[src/rtl/nd_2to1_arb_pkg.sv]
// nd_2to1_arb_pkg: shared sizes, grant encoding and round-robin pick for the 2-to-1 merge node.
package nd_2to1_arb_pkg;

    localparam int NS_ADDRESS_SIZE = 6;
    localparam int NS_DATA_SIZE    = 32;
    localparam int NS_FIFO_SIZE    = 2;

    typedef enum logic {
        IN0 = 1'b0,
        IN1 = 1'b1
    } port_t;

    // A tie goes to the input that did not win last time.
    function automatic port_t pick(input logic ne0, input logic ne1, input port_t last);
        return (ne0 && ne1) ? ((last == IN0) ? IN1 : IN0) : (ne1 ? IN1 : IN0);
    endfunction

endpackage

[src/rtl/nd_msg_fifo.sv]
// nd_msg_fifo: circular message buffer of 2^FSZ entries with occupancy counter.
module nd_msg_fifo
    import nd_2to1_arb_pkg::*;
#(
    parameter int ASZ = NS_ADDRESS_SIZE,
    parameter int DSZ = NS_DATA_SIZE,
    parameter int FSZ = NS_FIFO_SIZE
) (
    input  logic               i_clk,
    input  logic               reset,
    input  logic               push,
    input  logic               pop,
    input  logic [ASZ+DSZ-1:0] din,
    output logic [ASZ+DSZ-1:0] dout,
    output logic               full,
    output logic               empty
);

    localparam logic [FSZ:0] DEPTH = (FSZ+1)'(2**FSZ);

    logic [ASZ+DSZ-1:0] mem [2**FSZ];
    logic [FSZ-1:0]     head;
    logic [FSZ-1:0]     tail;
    logic [FSZ:0]       count;

    assign dout  = mem[head];
    assign full  = count == DEPTH;
    assign empty = count == '0;

    always_ff @(posedge i_clk or posedge reset) begin
        if (reset) begin
            head  <= '0;
            tail  <= '0;
            count <= '0;
        end else begin
            if (push) tail <= tail + FSZ'(1);
            if (pop) head <= head + FSZ'(1);
            if (push != pop) count <= push ? count + (FSZ+1)'(1) : count - (FSZ+1)'(1);
        end
    end

    // Storage needs no reset: an entry is only read after it has been written.
    always_ff @(posedge i_clk) begin
        if (push) mem[tail] <= din;
    end

endmodule

[src/rtl/nd_2to1_arb.sv]
// nd_2to1_arb: merges two 4-phase req/ack message channels into one,
// buffering each input and forwarding round-robin.
module nd_2to1_arb
    import nd_2to1_arb_pkg::*;
#(
    parameter int ASZ = NS_ADDRESS_SIZE,
    parameter int DSZ = NS_DATA_SIZE,
    parameter int FSZ = NS_FIFO_SIZE
) (
    input  logic           i_clk,
    input  logic           reset,
    output logic           ready,
    output logic [ASZ-1:0] snd0_dst,
    output logic [DSZ-1:0] snd0_dat,
    output logic           snd0_req,
    input  logic           snd0_ack,
    input  logic [ASZ-1:0] rcv0_dst,
    input  logic [DSZ-1:0] rcv0_dat,
    input  logic           rcv0_req,
    output logic           rcv0_ack,
    input  logic [ASZ-1:0] rcv1_dst,
    input  logic [DSZ-1:0] rcv1_dat,
    input  logic           rcv1_req,
    output logic           rcv1_ack
);

    logic               push0, push1, pop0, pop1;
    logic               full0, full1, empty0, empty1;
    logic               idle, any;
    logic [ASZ+DSZ-1:0] head0, head1;
    port_t              last_grant, grant;

    always_comb begin
        push0 = ready && rcv0_req && !rcv0_ack && !full0;
        push1 = ready && rcv1_req && !rcv1_ack && !full1;
        idle  = ready && !snd0_req && !snd0_ack;
        any   = !empty0 || !empty1;
        grant = pick(!empty0, !empty1, last_grant);
        pop0  = idle && any && grant == IN0;
        pop1  = idle && any && grant == IN1;
    end

    nd_msg_fifo #(.ASZ(ASZ), .DSZ(DSZ), .FSZ(FSZ)) u_fifo0 (
        .i_clk (i_clk),
        .reset (reset),
        .push  (push0),
        .pop   (pop0),
        .din   ({rcv0_dst, rcv0_dat}),
        .dout  (head0),
        .full  (full0),
        .empty (empty0)
    );

    nd_msg_fifo #(.ASZ(ASZ), .DSZ(DSZ), .FSZ(FSZ)) u_fifo1 (
        .i_clk (i_clk),
        .reset (reset),
        .push  (push1),
        .pop   (pop1),
        .din   ({rcv1_dst, rcv1_dat}),
        .dout  (head1),
        .full  (full1),
        .empty (empty1)
    );

    always_ff @(posedge i_clk or posedge reset) begin
        if (reset) begin
            ready      <= 1'b0;
            snd0_req   <= 1'b0;
            snd0_dst   <= '0;
            snd0_dat   <= '0;
            rcv0_ack   <= 1'b0;
            rcv1_ack   <= 1'b0;
            last_grant <= IN1;
        end else if (!ready) begin
            ready    <= 1'b1;
            snd0_req <= 1'b0;
            snd0_dst <= '0;
            snd0_dat <= '0;
            rcv0_ack <= 1'b0;
            rcv1_ack <= 1'b0;
        end else begin
            // Ack follows req down, and rises only with an accepted write.
            rcv0_ack <= rcv0_req && (rcv0_ack || push0);
            rcv1_ack <= rcv1_req && (rcv1_ack || push1);
            if (pop0 || pop1) begin
                {snd0_dst, snd0_dat} <= (grant == IN1) ? head1 : head0;
                snd0_req   <= 1'b1;
                last_grant <= grant;
            end else if (snd0_req && snd0_ack) begin
                snd0_req <= 1'b0;
            end
        end
    end

endmodule
[config.mk]
export PLATFORM = ihp-sg13g2
export DESIGN_NAME = nd_2to1_arb
export DESIGN_NICKNAME = d
export VERILOG_FILES = /design/src/rtl/nd_2to1_arb_pkg.sv /design/src/rtl/nd_msg_fifo.sv /design/src/rtl/nd_2to1_arb.sv
export SDC_FILE = /design/constraint.sdc
export NUM_CORES = 1
export LEC_CHECK = 0
export BUFFER_PORTS_ARGS = -buffer_cell sg13g2_buf_4
export CELL_PAD_IN_SITES_DETAIL_PLACEMENT = 1
export CELL_PAD_IN_SITES_GLOBAL_PLACEMENT = 1
export CORE_UTILIZATION = 40
export DETAILED_ROUTE_END_ITERATION = 8
export PLACE_DENSITY_LB_ADDON = 0.1
export SLEW_MARGIN = 10
export SYNTH_ARGS = -nofsm -noshare
export SYNTH_HDL_FRONTEND = slang
export SYNTH_SLANG_ARGS = --single-unit
[constraint.sdc]
create_clock -name i_clk -period 1.36 [get_ports i_clk]
set_input_delay 0.068 -clock i_clk [delete_from_list [all_inputs] [get_ports i_clk]]
set_output_delay 0.068 -clock i_clk [all_outputs]
set_load 0.05 [all_outputs]
## Word level (Yosys, flattened, before mapping)

Memories as Yosys holds them, arrays and structs flattened.
Cells that the tools add are included.

| cells by class | value |
|---|---|
| shift-type cells | 0 |
| mux-type cells | 19 |
| divide/modulo/power cells | 0 |
| add/sub/neg operators | 8 |
| order comparisons | 0 |
| multipliers | 0 |
| bitwise operators | 1 |
| equality and inequality tests | 6 |
| reductions and logical operators | 30 |

Operators by type and width:

| operator | number |
|---|---|
| $mux 32 | 2 |
| $mux 38 | 1 |
| $logic_and 1x1->1 | 15 |
| $mux 1 | 12 |
| $mux 6 | 2 |
| $add 2x1->2 const B | 4 |
| $logic_not 1->1 | 8 |
| $add 3x1->3 const B | 2 |
| $eq 3x3->1 const B | 2 |
| $logic_not 3->1 | 2 |
| $mux 3 | 2 |
| $sub 3x1->3 const B | 2 |
| $logic_or 1x1->1 | 4 |
| $ne 3x1->1 const B | 1 |
| $ne 1x1->1 | 2 |
| $ne 2x1->1 const B | 1 |
| $reduce_and 2->1 | 1 |
| $not 1->1 | 1 |

| storage, ports and cells | value |
|---|---|
| RAM bits | 304 |
| bits in read-only memories | 0 |
| latch bits | 0 |
| input port bits | 81 |
| memories kept | 2 |
| logic and storage cells | 79 |
| bits in registers | 57 |
| output and inout bits | 42 |

Memory list:

| memory | depth | width | read ports | clocked after Yosys merged registers in | wr ports | line | text |
|---|---|---|---|---|---|---|---|
| u_fifo0.mem | 4 | 38 | 1 | 0 | 1 | nd_msg_fifo.sv:21 | `logic [ASZ+DSZ-1:0] mem [2**FSZ];` |
| u_fifo1.mem | 4 | 38 | 1 | 0 | 1 | nd_msg_fifo.sv:21 |  |

## Logic depth before layout (Yosys ltp)

Gate-level depths: netlist of the first run.

| depth | value |
|---|---|
| word-level depth | 9 |
| depth in mapped cells | 10 |
| depth with buffers taken out | 5 |

## By module

A second synthesis of the first run with hierarchy kept.

| second synthesis, totals | value |
|---|---|
| cell total of the unflattened synthesis | 1004 |
| area total of the unflattened synthesis | 29099.6 um^2 |

By module, submodules not included:

| module | times used | area each (um^2) | cells each | seq. area each (um^2) |
|---|---|---|---|---|
| nd_msg_fifo | 2 | 12842.3 | 405 | 7789.2 |
| nd_2to1_arb | 1 | 3415.1 | 194 | 2106.5 |

## Worst setup path before layout of the first run

OpenSTA, ideal clock, no wires.

| timing | value |
|---|---|
| kind | register to register |
| start point | reg ready |
| end point | mem u_fifo0.mem[1][17] (netlist bit) |
| period minus slack after synthesis | 1.410 ns |
| required time | 1.242 ns |
| path slack | -0.050 ns |
| arrival time | 1.292 ns |
| buffers on the path | 5 |
| setup time | 0.118 ns |
| stages on the path, launching flop included | 11 |
| cells stage by stage | dfrbpq_1 buf_8 nand3b_1 buf_2 a21oi_2 nand2_2 or2_1 buf_4 buf_16 buf_16 mux2_1 |

| on the way | value |
|---|---|
| cells in the longest elaborated chain, start to end | 5 |

Ends and longest elaborated chain:

| element | line | text |
|---|---|---|
| start: declaration | nd_2to1_arb.sv:12 | `output logic ready,` |
| start signal: assignment | nd_2to1_arb.sv:67 | `ready <= 1'b0;` |
| start signal: assignment | nd_2to1_arb.sv:75 | `ready <= 1'b1;` |
| $logic_and 1x1->1 (3 in series) | nd_2to1_arb.sv:34 | `push0 = ready && rcv0_req && !rcv0_ack && !full0;` |
| $mux 1 | nd_msg_fifo.sv:44 | `if (push) mem[tail] <= din;` |
| $mux 1 (not written as such) | nd_msg_fifo.sv:44 |  |
| end: declaration | nd_msg_fifo.sv:21 |  |

No other way between the ends.

## Final worst setup path of the first run

| timing | value |
|---|---|
| start point | reg ready |
| end point | mem u_fifo0.mem[1][0] (netlist bit) |

The elaborated chain is that of the path after synthesis.

==> results of run 1 <==
==> where the power goes <==
part	switching, mW	internal, mW
Clock	3.09	5.69
Sequential	1.89	21.4
Combinational	4.95	6.98
==> cell type report <==
class / count / area (µm²)
Inverter: 6 / 32.7
Multi-Input combinational cell: 574 / 10300
Clock inverter: 1 / 5.44
Clock buffer: 58 / 2430
Fill cell: 4127 / 34900
Sequential cell: 361 / 17700
Tie cell: 305 / 2210
Timing Repair Buffer: 345 / 4930
==> synthesized netlist by cell type, drive strengths merged (6+ instances only) <==
cell type  number  area, µm²
dfrbpq        361      17700
mux2          306       5550
buf            84       1270
mux4           76       2900
nand2          45        334
o21ai          42        381
a22oi          36        391
a21oi          12        131
xnor2          11        160
nor2            8       65.3
nand3           7       63.5
inv             6       32.7
or2             6       54.4
==> per-layer routing <==
metal	vias to the layer above	GRT usage [%]	part of all wire, %
Metal1	5115	-	-
Metal2	4360	18.3	52
Metal3	32	13.5	48
Metal4	0	0.0228	0.48
Metal5	-	0	0
==> worst max-delay path by stage <==
stage	end	cells past startpoint
3_5_place_dp	u_fifo1.count[1]	6
5_1_grt	u_fifo0.mem[1][0]	7
4_1_cts	u_fifo1.mem[2][19]	6
3_3_place_gp	u_fifo1.count[1]	6
6_report	u_fifo0.mem[1][0]	7
2_1_floorplan	u_fifo0.mem[1][17]	10
==> cells in the final DEF, fill, tap and decap left out, types with 3 or more instances in the layout <==
| cell type | instances |
|---|---|
| dfrbpq_1 | 360 |
| mux2_1 | 306 |
| tiehi | 305 |
| buf_4 | 160 |
| dlygate4sd3_1 | 78 |
| mux4_1 | 76 |
| buf_16 | 50 |
| nand2_1 | 43 |
| buf_1 | 43 |
| o21ai_1 | 42 |
| buf_8 | 37 |
| a22oi_1 | 36 |
| buf_2 | 35 |
| xnor2_1 | 11 |
| a21oi_1 | 8 |
| inv_1 | 7 |
| nand3_1 | 7 |
| or2_1 | 6 |
| nand3b_1 | 5 |
| a21oi_2 | 4 |
| nor2_2 | 4 |
| nor2_1 | 4 |
| nor2b_1 | 3 |
| and3_1 | 3 |
==> repair_timing <==
item                                    in CTS  in global routing
gates cloned                                 0                  0
gates resized for setup                      1                 10
setup buffers                                1                  4
hold buffers                                78                  0
pin swaps                                    0                  3
endpoints found under the setup margin      31                108
endpoints found under the hold margin      306                  0
==> flip-flops by register name, summed over array words and instances, names as in the netlist, 2 cells and up <==
signal and count:
u_fifo1.tail 2, u_fifo0.count 3, u_fifo0.head 2, u_fifo0.mem 152, snd0_dat 32, u_fifo1.mem 152
snd0_dst 6, u_fifo0.tail 2, u_fifo1.head 2, u_fifo1.count 3
==> cells by family (layout without fill, tap and decap cells) <==
kind of cell / count (synthesis) / after routing / share of synthesized area, %
AOI/OAI and AO/OA: 91 / 91 / 3.13
xor gates and xnor gates: 13 / 13 / 0.644
buffers and inverters: 90 / 410 / 4.45
DFF: 361 / 361 / 60.3
muxes: 382 / 382 / 28.8
other: 1 / 305 / 0.0248
and+or+nand+nor: 88 / 88 / 2.61
==> through the flow <==
stage,TNS [ps],instance area (µm²),cells
floorplan,0,31500,1330
global placement,-812,33800,1508
detailed placement,-1730,33800,1508
CTS,0,37600,1646
global route,-41.3,37700,1650
finish,0,37700,1650
==> worst max-delay path: stages, from the launching register on <==
cell	delay [ps]
dfrbpq_2	190
nand3b_1	140
a21oi_2	190
nand2_2	100
or2_1	160
buf_4	130
buf_4	120
mux2_1	140
==> metrics, run 1 <==
status finished clean; total clock sinks 361; Clock transition at path regs 30 ps; Crit Path Class reg2reg; share of cells above drive strength 1 17.9%; largest net degree at the start of global routing 9; YS warnings 1; DRC errors left 0; P_leak 2380 nW; Tmin final 1280 ps; routed wl Metal4 264 µm; global-route usage over all layers 7.86%; critical path arrival 1500 ps; reg2reg end u_fifo0.mem[1][0]; DP HPWL 42.2 mm; ant diodes 0; die height 306 µm; max-slew violations 0; # port buffers 122; antenna violations before repair 0; FF+latch count, synth 361; CP Capture Type register; antenna viol nets, final 0; reg2reg start ready; normalized max-slew margin 89.0%; Least-Margin Pin Slew 277 ps; Mapped Area 29,300 µm²; IO Count 123; Top FF cell, synth dfrbpq_1; worst slack at placement -87.1 ps; starting density of the core 40.4%; routed wl Metal3 26.5 mm; reg-to-reg slack, setup 80 ps; WL/cell 33.6 µm; worst hold path class in2reg; Die ar. 93,500 µm²; total power 44.0 mW; Final WS setup 75.2 ps; final setup fails 0; Avg Cell Area, Syn 28.6 µm²; max-fanout violation count 0; maximum root-to-sink buffer count 3; CTS root buffer buf_8; Pre-antenna DRT Iters 4; CTS tree done; Finished Core Util 51.9%; DR vias/cell 5.76; Overflow after GRT 0; Tcrit/Tclk final 94.5%; Power Density 1170 nW/µm²; Min Hold Slack 69.6 ps; fmax 0.778 GHz; Worst Setup SP ready; WL Metal2 28.6 mm; Mapped Cells 1,026; NumNets Final 1,729; hold endpoint snd0_req; Tapcells 0; vias in the first global route 11,200; VDD IR max 0.0379 V; WL final 55.4 mm; sequential share of the synthesized area 60.3%; Worst Hold Path Cells 4; worst hold start snd0_ack; number of buffers created by CTS 55; CTS H-tree lvls 3; clock insertion delay at the later pin of the skew report 340 ps; global-route wire length before repair 84.8 mm; synthesis-to-finish area growth 28.4%; CP Launch Type register; core area 72,500 µm²; Die X 306 µm; standard-cell rows 71; Final Wtd Congestion 0.504; Netlist cell types 31; FF-to-FF path depth 7; total number of vias 9,507; Setup Skew 10.4 ps; DRT iter0 DRCs 354; maxcap violations 0; Final Hold Fails 0; Critical Path RT 1580 ps; worst-path maximum fanout 7
Note: power is estimated with default switching activity, not from simulation.
==> run 2: changes to the inputs <==
MAX_ROUTING_LAYER = Metal4   (was unset)
==> metrics, run 2 (same netlist as run 1, synthesis figures left out) <==
Overflow after GRT 0; delay-heaviest family, CP buffers and inverters; final setup fails 0; max-fanout violation count 0; Crit Path Class reg2reg; Die ar. 93,500 µm²; IO Count 123; DR top layer Metal4; routed wl Metal4 157 µm; Tcrit/Tclk final 94.4%; Final Wtd Congestion 0.625; worst-path maximum fanout 8; Least-Margin Pin Slew 259 ps; maxcap violations 0; WL/cell 33.6 µm; sw power 9.91 mW; ant diodes 0; Tapcells 0; DR vias/cell 5.73; internal power 34.0 mW; die height 306 µm; worst hold path class in2reg; worst slack at placement -87.1 ps; global-route wire length before repair 84.9 mm; total power 43.9 mW; Tmin final 1280 ps; max-slew violations 0; CTS tree done; CTS root buffer buf_8; Critical Path RT 1570 ps; Sw Ratio 22.6%; share of cells above drive strength 1 17.9%; antenna viol nets, final 0; CP Buf/Inv Count 3; critical path arrival 1500 ps; NumNets Final 1,729; Finished Core Util 51.9%; clock insertion delay at the later pin of the skew report 340 ps; Fin Setup TNS 0 ps; Power Density 1170 nW/µm²; CTS H-tree lvls 3; CP cell instances nor2_1, a21oi_2, nand3_1, buf_4, buf_4, buf_1, mux2_1; global-route usage over all layers 10.8%; CP Launch Type register; number of buffers created by CTS 55; # port buffers 122; commonest non-fill, non-tap cell in the layout dfrbpq_1; most frequent cells in the layout dfrbpq_1, mux2_1, tiehi; Final Hold Fails 0; Pre-antenna DRT Iters 4; Final WS setup 76.5 ps; DRC errors left 0; Setup Skew 11.4 ps; DP HPWL 42.2 mm; routed wl Metal3 26.5 mm; status finished clean; clock power share 20.0%; DRT iter0 DRCs 369; combinational power share 27.1%; normalized max-slew margin 89.7%; WL Metal2 28.8 mm; biggest regs u_fifo0.mem: 152 flops, u_fifo1.mem: 152 flops, snd0_dat: 32 flops; VDD IR max 0.0379 V; starting density of the core 40.4%; P_leak 2380 nW; synthesis-to-finish area growth 28.4%; Clock transition at path regs 30 ps; CP dominant cell by count buf_4; Min Hold Slack 74.0 ps; Slowest-stage cell, CP dfrbpq_1; antenna violations before repair 0; Die X 306 µm; core area 72,500 µm²; largest net degree at the start of global routing 9; CP Capture Type register; total number of vias 9,451; slowest cell delay on critical path 270 ps; fmax 0.779 GHz; standard-cell rows 71; total clock sinks 361; sequential share of power 52.9%; vias in the first global route 11,200; maximum root-to-sink buffer count 3; WL final 55.4 mm
## run 2: final cells by class
cell class                      count  area [µm²]
Clock buffer                       58        2430
Clock inverter                      1        5.44
Tie cell                          305        2210
Timing Repair Buffer              345        4930
Fill cell                        4127       34900
Multi-Input combinational cell    574       10300
Sequential cell                   361       17700
Inverter                            6        32.7
## run 2: stage by stage
step / std cells / instance area [µm²]
global placement: 1508 / 33800
CTS: 1646 / 37600
global route: 1650 / 37700
floorplan: 1330 / 31500
finish: 1650 / 37700
detailed placement: 1508 / 33800
## run 2: worst paths after layout
check,startpoint,end,slack [ps],cells after the start
min,snd0_ack,snd0_req,70,4
max in group asynchronous,reset,snd0_dat[25],880,4
max,u_fifo1.count[0],u_fifo1.mem[3][17],80,7
min in group asynchronous,reset,snd0_dat[2],230,3
min reg2reg,snd0_dat[10],snd0_dat[10],290,2
max reg2reg,u_fifo1.count[0],u_fifo1.mem[3][17],80,7
## run 2: metal layers
metal | vias up | global-route usage [%]
Metal5 | - | -
Metal1 | 5113 | -
Metal3 | 26 | 13.5
Metal4 | 0 | 0.0228
Metal2 | 4312 | 18.3
## run 2: worst min-delay path, delay by kind of cell
family | cells | cell delay (ps)
AND/OR/NAND/NOR | 2 | 140
buffers and inverters | 2 | 160
## run 2: power groups by stage
stage,sequential [mW],clock (mW),combinational (mW)
3_3_place_gp,23.3,0,11.7
3_5_place_dp,23.4,0,11.8
2_1_floorplan,23.3,0,8.02
4_1_cts,23.3,8.92,12.0
6_report,23.2,8.77,11.9
5_1_grt,23.7,9.31,12.8
## run 2: what timing repair did
| action | CTS | global route |
|---|---|---|
| hold buffers | 78 | 0 |
| endpoints found under the setup margin | 31 | 110 |
| pin swaps | 0 | 3 |
| gates resized for setup | 1 | 10 |
| endpoints found under the hold margin | 306 | 0 |
| setup buffers | 1 | 4 |
==> run 3: changes to the inputs <==
clock period = 1.5 ns   (was 1.36 ns; I/O delays follow)
==> metrics, run 3 (same netlist as run 1, synthesis figures left out) <==
status finished clean; placed cell areas 33,500 µm²; Fin Setup TNS 0 ps; Final Hold Fails 0; Clock transition at path regs 30 ps; Tapcells 0; total power 39.7 mW; DR vias/cell 5.77; reg-to-reg slack, setup 140 ps; worst hold path class in2async; final setup fails 0; total number of vias 9,429; CTS H-tree lvls 3; Tmin final 1360 ps; VDD IR max 0.0190 V; synthesis-to-finish area growth 27.0%; DP HPWL 41.2 mm; critical path arrival 1580 ps; normalized max-slew margin 87.2%; reg2reg end u_fifo0.mem[0][35]; Power Density 1070 nW/µm²; commonest non-fill, non-tap cell in the layout dfrbpq_1; CP Launch Type register; biggest regs u_fifo0.mem: 152 flops, u_fifo1.mem: 152 flops, snd0_dat: 32 flops; WL/cell 34.0 µm; Pre-antenna DRT Iters 4; RSZ-0062 raised after global routing false; Finished Core Util 51.3%; ant diodes 0; Crit Path Class reg2reg; max-slew violations 0; routed wl Metal3 26.6 mm; Min Hold Slack 184 ps; most frequent cells in the layout dfrbpq_1, mux2_1, tiehi; antenna viol nets, final 0; NumNets Final 1,714; Tcrit/Tclk final 90.9%; post-route cell area 37,200 µm²; maximum root-to-sink buffer count 3; die height 306 µm; CTS tree done; fmax 0.733 GHz; number of buffers created by CTS 55; reg2reg start u_fifo0.count[1]; # port buffers 122; clock insertion delay at the later pin of the skew report 340 ps; Die X 306 µm; Die ar. 93,500 µm²; maxcap violations 0; WL Metal2 28.7 mm; worst slack at placement 56.1 ps; share of cells above drive strength 1 16.6%; CTS root buffer buf_8; starting density of the core 40.4%; worst-path maximum fanout 8; global-route wire length before repair 84.1 mm; DRC errors left 0; Setup Skew 8.61 ps; placed cell count 1,495; global-route usage over all layers 10.8%; core area 72,500 µm²; vias in the first global route 11,100; WL final 55.6 mm; P_leak 2400 nW; DRT iter0 DRCs 269; FF-to-FF path depth 7; Overflow after GRT 0; slowest cell delay on critical path 270 ps; largest net degree at the start of global routing 9; total clock sinks 361; Finished Layout Cells 1,635; IO Count 123; Final Wtd Congestion 0.603; standard-cell rows 71; CP cell instances nor2_1, a21oi_2, nand2b_1, nor2_2, buf_8, buf_2, mux2_1; CP Capture Type register; antenna violations before repair 0; Slowest-stage cell, CP dfrbpq_1; routed wl Metal4 276 µm; max-fanout violation count 0; Least-Margin Pin Slew 321 ps; Final WS setup 136 ps; Critical Path RT 1710 ps
[run 3: cell count changes in the layout (fill, tap and decap cells not counted), moves of 2 or more]
| cell | before | now |
|---|---|---|
| buf_1 | 43 | 47 |
| buf_2 | 35 | 38 |
| buf_4 | 160 | 150 |
| buf_8 | 37 | 25 |
| nor2_1 | 4 | 6 |
| nor2_2 | 4 | 2 |
[run 3: critical path: cells and delay by family (launching register included)]
kind            cells  cell delay, ps
simple gates        3             320
flops               1             270
buf+inv             2             270
mux                 1             190
compound gates      1             180
[run 3: routing by layer]
metal   track usage, %  part of all wire [%]  vias up
Metal3            13.6                    48       36
Metal4               0                  0.50        0
Metal2            18.0                    52     4315
Metal1               -                     -     5078
Metal5               -                     0        -
[run 3: worst max-delay path by stage]
stage          depth (start not counted)                  to        startpoint  slack, ps
2_1_floorplan                         10  u_fifo0.mem[1][17]             ready         90
3_3_place_gp                           5    u_fifo1.count[1]  u_fifo0.count[1]         90
3_5_place_dp                           7        snd0_dat[22]  u_fifo0.count[1]         60
4_1_cts                                7        snd0_dat[22]  u_fifo0.count[1]         50
5_1_grt                                6  u_fifo1.mem[3][28]  u_fifo1.count[0]          1
6_report                               7  u_fifo0.mem[0][35]  u_fifo0.count[1]        140
[run 3: where the power goes]
part | switching, mW | internal (mW) | total (mW)
clock network | 2.86 | 5.16 | 8.03
logic | 4.41 | 6.20 | 10.6
registers | 1.73 | 19.4 | 21.1
[run 3: timing repair]
action / 4_1_cts / 5_1_grt
hold buffers: 79 / 0
setup endpoints to repair: 0 / 27
resized for setup: 0 / 3
setup buffers: 0 / 2
endpoints found under the hold margin: 307 / 0
[run 3: layout make-up]
| cell class | count | area [µm²] |
|---|---|---|
| Timing Repair Buffer | 330 | 4530 |
| Tie cell | 305 | 2210 |
| Fill cell | 4169 | 35300 |
| Sequential cell | 361 | 17700 |
| Multi-Input combinational cell | 574 | 10300 |
| Inverter | 6 | 32.7 |
| Clock inverter | 1 | 5.44 |
| Clock buffer | 58 | 2430 |
